## config.mk

```make
export PLATFORM = ihp-sg13g2
export DESIGN_NAME = axi_lite_slave_regs
export DESIGN_NICKNAME = d
export VERILOG_FILES = /design/src/rtl/axi_lite_slave_regs.sv
export SDC_FILE = /design/constraint.sdc
export NUM_CORES = 1
export LEC_CHECK = 0
export BUFFER_PORTS_ARGS = -buffer_cell sg13g2_buf_4
export CORE_MARGIN = 20
export CORE_UTILIZATION = 45
export CTS_BUF_LIST = sg13g2_buf_8 sg13g2_buf_16
export CTS_CLUSTER_SIZE = 4
export DETAILED_ROUTE_END_ITERATION = 10
export PLACE_DENSITY = 0.73
export SLEW_MARGIN = 30
export SYNTH_ARGS = -nofsm -noshare
export SYNTH_HDL_FRONTEND = slang
export SYNTH_SLANG_ARGS = --single-unit
```

## constraint.sdc

```tcl
create_clock -name aclk -period 1.65 [get_ports aclk]
set_input_delay 0.495 -clock aclk [delete_from_list [all_inputs] [get_ports aclk]]
set_output_delay 0.495 -clock aclk [all_outputs]
set_load 0.005 [all_outputs]
```

## src/rtl/axi_lite_slave_regs.sv

```systemverilog
// AXI4-Lite slave exposing NUM_REGS 32-bit registers; the top index is a read-only status word.
// Write AW/W halves are latched independently and commit together; the read path is independent.
module axi_lite_slave_regs #(
    parameter int unsigned       ADDR_W    = 32,
    parameter int unsigned       DATA_W    = 32,
    parameter int unsigned       NUM_REGS  = 8,
    parameter logic [ADDR_W-1:0] BASE_ADDR = 32'h0000_2000
) (
    input  logic                       aclk,
    input  logic                       areset_n,
    input  logic [ADDR_W-1:0]          awaddr,
    input  logic                       awvalid,
    output logic                       awready,
    input  logic [DATA_W-1:0]          wdata,
    input  logic [DATA_W/8-1:0]        wstrb,
    input  logic                       wvalid,
    output logic                       wready,
    output logic [1:0]                 bresp,
    output logic                       bvalid,
    input  logic                       bready,
    input  logic [ADDR_W-1:0]          araddr,
    input  logic                       arvalid,
    output logic                       arready,
    output logic [DATA_W-1:0]          rdata,
    output logic [1:0]                 rresp,
    output logic                       rvalid,
    input  logic                       rready,
    input  logic [DATA_W-1:0]          i_status,
    output logic [NUM_REGS*DATA_W-1:0] o_regs
);

    localparam int unsigned STRB_W = DATA_W / 8;
    localparam int unsigned IDX_W  = (NUM_REGS > 1) ? $clog2(NUM_REGS) : 1;
    localparam logic [IDX_W-1:0] STATUS_IDX = IDX_W'(NUM_REGS - 1);
    localparam logic [1:0] RESP_OKAY   = 2'b00;
    localparam logic [1:0] RESP_SLVERR = 2'b10;

    function automatic logic addr_ok(input logic [ADDR_W-1:0] a);
        logic [ADDR_W-1:0] off;
        off = a - BASE_ADDR;
        return (off[1:0] == 2'b00) && ((off >> 2) < ADDR_W'(NUM_REGS));
    endfunction

    function automatic logic [IDX_W-1:0] addr_idx(input logic [ADDR_W-1:0] a);
        logic [ADDR_W-1:0] off;
        off = a - BASE_ADDR;
        return off[IDX_W+1:2];
    endfunction

    logic                aw_held_q, aw_held_d;
    logic [ADDR_W-1:0]   awaddr_q, awaddr_d;
    logic                w_held_q, w_held_d;
    logic [DATA_W-1:0]   wdata_q, wdata_d;
    logic [STRB_W-1:0]   wstrb_q, wstrb_d;
    logic                bvalid_q, bvalid_d;
    logic [1:0]          bresp_q, bresp_d;
    logic                rvalid_q, rvalid_d;
    logic [DATA_W-1:0]   rdata_q, rdata_d;
    logic [1:0]          rresp_q, rresp_d;
    logic [DATA_W-1:0]   regs_q [NUM_REGS];
    logic [DATA_W-1:0]   regs_d [NUM_REGS];

    logic                aw_hs, w_hs, ar_hs, commit;
    logic [ADDR_W-1:0]   wr_addr;
    logic [DATA_W-1:0]   wr_data;
    logic [STRB_W-1:0]   wr_strb;
    logic [IDX_W-1:0]    wr_idx, rd_idx;
    logic                wr_ok;

    assign awready = !aw_held_q && !bvalid_q;
    assign wready  = !w_held_q && !bvalid_q;
    assign arready = !rvalid_q;
    assign bvalid  = bvalid_q;
    assign bresp   = bresp_q;
    assign rvalid  = rvalid_q;
    assign rdata   = rdata_q;
    assign rresp   = rresp_q;

    for (genvar k = 0; k < NUM_REGS; k++) begin : g_out
        assign o_regs[k*DATA_W +: DATA_W] = regs_q[k];
    end

    assign aw_hs  = awvalid && awready;
    assign w_hs   = wvalid && wready;
    assign ar_hs  = arvalid && arready;
    assign commit = (aw_hs || aw_held_q) && (w_hs || w_held_q);

    // A half latched earlier takes precedence over the live bus value.
    assign wr_addr = aw_held_q ? awaddr_q : awaddr;
    assign wr_data = w_held_q ? wdata_q : wdata;
    assign wr_strb = w_held_q ? wstrb_q : wstrb;
    assign wr_idx  = addr_idx(wr_addr);
    assign wr_ok   = addr_ok(wr_addr) && (wr_idx != STATUS_IDX);
    assign rd_idx  = addr_idx(araddr);

    always_comb begin
        aw_held_d = aw_held_q;
        awaddr_d  = awaddr_q;
        w_held_d  = w_held_q;
        wdata_d   = wdata_q;
        wstrb_d   = wstrb_q;
        bvalid_d  = bvalid_q;
        bresp_d   = bresp_q;
        regs_d    = regs_q;

        if (bvalid_q && bready) begin
            bvalid_d = 1'b0;
        end

        if (commit) begin
            aw_held_d = 1'b0;
            w_held_d  = 1'b0;
            bvalid_d  = 1'b1;
            bresp_d   = wr_ok ? RESP_OKAY : RESP_SLVERR;
            if (wr_ok) begin
                for (int unsigned b = 0; b < STRB_W; b++) begin
                    if (wr_strb[b]) begin
                        regs_d[wr_idx][8*b +: 8] = wr_data[8*b +: 8];
                    end
                end
            end
        end else begin
            if (aw_hs) begin
                aw_held_d = 1'b1;
                awaddr_d  = awaddr;
            end
            if (w_hs) begin
                w_held_d = 1'b1;
                wdata_d  = wdata;
                wstrb_d  = wstrb;
            end
        end
    end

    // Reads sample regs_q, so a same-edge commit is not yet visible.
    always_comb begin
        rvalid_d = rvalid_q;
        rdata_d  = rdata_q;
        rresp_d  = rresp_q;
        if (rvalid_q && rready) begin
            rvalid_d = 1'b0;
        end
        if (ar_hs) begin
            rvalid_d = 1'b1;
            if (!addr_ok(araddr)) begin
                rdata_d = '0;
                rresp_d = RESP_SLVERR;
            end else begin
                rdata_d = (rd_idx == STATUS_IDX) ? i_status : regs_q[rd_idx];
                rresp_d = RESP_OKAY;
            end
        end
    end

    always_ff @(posedge aclk or negedge areset_n) begin
        if (!areset_n) begin
            aw_held_q <= 1'b0;
            awaddr_q  <= '0;
            w_held_q  <= 1'b0;
            wdata_q   <= '0;
            wstrb_q   <= '0;
            bvalid_q  <= 1'b0;
            bresp_q   <= RESP_OKAY;
            rvalid_q  <= 1'b0;
            rdata_q   <= '0;
            rresp_q   <= RESP_OKAY;
            regs_q    <= '{default: '0};
        end else begin
            aw_held_q <= aw_held_d;
            awaddr_q  <= awaddr_d;
            w_held_q  <= w_held_d;
            wdata_q   <= wdata_d;
            wstrb_q   <= wstrb_d;
            bvalid_q  <= bvalid_d;
            bresp_q   <= bresp_d;
            rvalid_q  <= rvalid_d;
            rdata_q   <= rdata_d;
            rresp_q   <= rresp_d;
            regs_q    <= regs_d;
        end
    end

endmodule

```

==> impl_metrics.csv <==
group,metric,value,unit
run_status,status,"finished with violations",
run_status,failed_checks,"fanout limit",
setup_path,startpoint_type,"flop",
detailed_routing,wirelength,71600,um
detailed_routing,antenna_left,0,
logic_synthesis,syn_area,0.0289,mm^2
floorplan,taps,0,
pwr,p_seq_share,43.3,%
detailed_routing,vias_per_cell,6.26,
detailed_routing,avgRoutedWirePerCell,40.8,um
placement,gp_congestion,0.563,
setup_path,path_class,"flop to flop",
global_route,antenna_found_initial,0,
timing,rsz0062_at_grt,"no",
setup_path,max_stage_delay,0.21,ns
logic_synthesis,synth_area_leaders,"dfrbpq_1 56%, mux2_1 21%, mux4_1 8.4%",
pwr,p_leak,1840,nW
logic_synthesis,ys_warn_count,1,
finish,drive_above_1_share,37.6,%
floorplan,initial_utilization,45.8,%
placement,port_buffers,401,
clock_tree,clock_latency,0.40,ns
setup_path,critPathMaxFanout,8,
global_route,grt_pass1_vias,12200,
setup_path,cpMostUsedCell,"buf_8",
setup_path,path_cells,"buf_8, nor4_2, a22oi_1, or3_1, buf_8, buf_2, nor4_2, buf_8, mux2_1",
setup_path,worst-path-buf-inv,4,
floorplan,chipHeight,294,um
pwr,power_density,690,mW/mm^2
timing,maxSlewViolCount,0,
pwr,total_power,0.0284,W
clock_tree,cts_tree,"done",
detailed_routing,wirelength_metal2,38600,um
logic_synthesis,netlist.area_leader.share,55.9,%
timing,drv_fanout,1,
global_route,gr-total-overflow,0,
logic_synthesis,yosysTopAreaCell,"dfrbpq_1",
placement,dp_hpwl,56100,um
setup_path,cp_top_family,"simple AND/OR/NAND/NOR gates",
min_path,hold_path_class,"primary input to flop",
pwr,pwr-share-comb,10.1,%
placement,dp_slack,-0.224,ns
finish,nFillCells,2651,
timing,tightest_slew,0.308,ns
timing,relSlewSlack,87.7,%
timing,clock_skew,0.00958,ns
finish,diodes,0,
timing,setup_viol,0,
detailed_routing,wl_metal4,956,um
finish,nNetsFinal,1884,
pwr,swShare,17.7,%
job,cap_violations,0,
logic_synthesis,synth_commonest_cells,"330 x dfrbpq_1, 327 x mux2_1, 94 x buf_1",
detailed_routing,firstDrtPassIters,4,
detailed_routing,via_count,11000,
global_route,grtUsagemetal3,17.3,%
global_route,grt_usage,10.7,%
floorplan,num_rows,66,
logic_synthesis,synthesis.instances,1141,
detailed_routing,drc,0,
pwr,p_clk_share,46.5,%
logic_synthesis,synthFlopType,"dfrbpq_1",
finish,synthToLayoutAreaGrowth,42.5,%
global_route,grt_max_degree,17,
detailed_routing,drt-initial-drc-count,471,
timing,setup_tns,0,ns
logic_synthesis,synth_cell_type_count,31,
detailed_routing,wl_metal3,32100,um
logic_synthesis,yosysMostFrequentCell,"dfrbpq_1",
timing,layout_min_cycle_time,1.54,ns
timing,fin_crit_sh,93.2,%
global_route,top_usage_layer,"Metal2",
floorplan,die_w,294,um
clock_tree,post_cts_resized,0,
clock_tree,cts-buffers-inserted,100,
logic_synthesis,syn_avg_cell_area,25.3,um^2
global_route,metal2_usage,26.3,%
timing,hold_viol,0,
logic_synthesis,ys_ff_latch,330,
floorplan,die-area,0.0862,mm^2
setup_path,crit_path_end_kind,"flop",
clock_tree,cts-root-buf,"buf_8",
logic_synthesis,ys_seq_area_share,55.9,%
global_route,use_metal4,0.0200,%
clock_tree,cts-hold-fix-buffers,0,
setup_path,crit_arrival,1.81,ns
pwr,p_switching,0.00503,W
setup_path,critical_path.slowest_cell,"nor4_2",
timing,timing.final.ws_setup,0.113,ns
floorplan,io_pins,436,
pwr,p_int,0.0234,W
timing,fmaxAchievable,0.651,GHz
clock_tree,clockBufferDepth,3,
clock_tree,ctsHtreeMaxLevel,4,
clock_tree,cts_sinks,330,
setup_path,crit_required,1.92,ns
clock_tree,clk_pin_slew_worst_paths,0.02,ns
clock_tree,cts_setup_buffers,0,
pwr,peakVddDrop,0.00791,V
global_route,grt_pass1_wl,103000,um
floorplan,core-area,0.0631,mm^2
[sequential cells by signal (all words and copies together) (netlist names)]
| signal | flops |
|---|---|
| rvalid | 1 |
| rdata | 32 |
| w_held_q | 1 |
| bvalid | 1 |
| wstrb_q | 4 |
| bresp | 1 |
| awaddr_q | 32 |
| rresp | 1 |
| aw_held_q | 1 |
| o_regs | 224 |
| wdata_q | 32 |
[power by group through the flow]
stage	clock, W	sequential [W]	combinational, W
3_3_place_gp	0	0.0124	0.00283
2_1_floorplan	0	0.0123	0.00199
4_1_cts	0.0133	0.0123	0.00288
5_1_grt	0.0136	0.0124	0.00313
6_report	0.0132	0.0123	0.00288
3_5_place_dp	0	0.0124	0.00287
[kinds of logic (layout without fill, tap and decap cells)]
kind of cell | after synthesis | after routing | synth area share, %
flip-flops | 330 | 330 | 55.9
multiplexers | 391 | 391 | 28.9
AO/OA/AOI/OAI | 78 | 78 | 2.49
other | 1 | 34 | 0.0251
AND/OR/NAND/NOR | 185 | 185 | 7.05
buffers and inverters | 156 | 739 | 5.60
[path summary, 6_finish.rpt]
path | from | depth (start not counted) | to | slack (ns)
worst max-delay path | aw_held_q | 9 | o_regs[89] | 0.11
worst min-delay path | bready | 2 | bvalid | 0.25
worst max register to register | aw_held_q | 9 | o_regs[89] | 0.11
worst min register to register | rdata[16] | 2 | rdata[16] | 0.29
max in group asynchronous | areset_n | 4 | o_regs[3] | 0.74
min in group asynchronous | areset_n | 1 | rdata[8] | 0.35
[placed cells by master (no fill, tap or decap), drive strengths merged]
master,count
nand2b,4
a21oi,36
dfrbpq,330
buf,732
o21ai,39
or2,3
a21o,1
and4,1
nor2b,41
nand3b,4
tielo,34
a22oi,2
or4,1
nor4,46
nor2,6
mux4,64
mux2,327
and2,7
nand4,4
nand3,1
inv,7
nor3,4
nand2,62
or3,1
[final cells by class]
class | instances | area, um^2 | area share [%]
repair buffers | 619 | 8530 | 20.7
tie cells | 34 | 247 | 0.599
clock buffers | 113 | 5100 | 12.4
inverters | 6 | 32.7 | 0.0792
multi-input cells | 654 | 11100 | 27.0
flip-flops and latches | 330 | 16200 | 39.2
clock inverters | 1 | 7.26 | 0.0176
[routing by layer]
metal	up-vias	share of wire [%]
Metal1	5641	-
Metal4	0	1.3
Metal3	103	45
Metal2	5262	54
Metal5	-	0
[through the flow]
stage	area, um^2	hold slack, ns	std cells	utilization [%]
floorplan	29200	0.263	1174	-
global placement	36100	0.276	1643	57.2
detailed placement	36100	0.279	1643	57.2
CTS	41200	0.220	1757	65.3
global route	41200	0.211	1757	65.3
finish	41200	0.250	1757	65.3
[worst reg2reg max path: stages (launching register included)]
cell and delay (ns):
dfrbpq_2 0.19, buf_8 0.09, nor4_2 0.14, a22oi_1 0.10
or3_1 0.17, buf_8 0.11, buf_2 0.10, nor4_2 0.21
buf_8 0.15, mux2_1 0.16
Note: power is estimated with default switching activity, not from simulation.
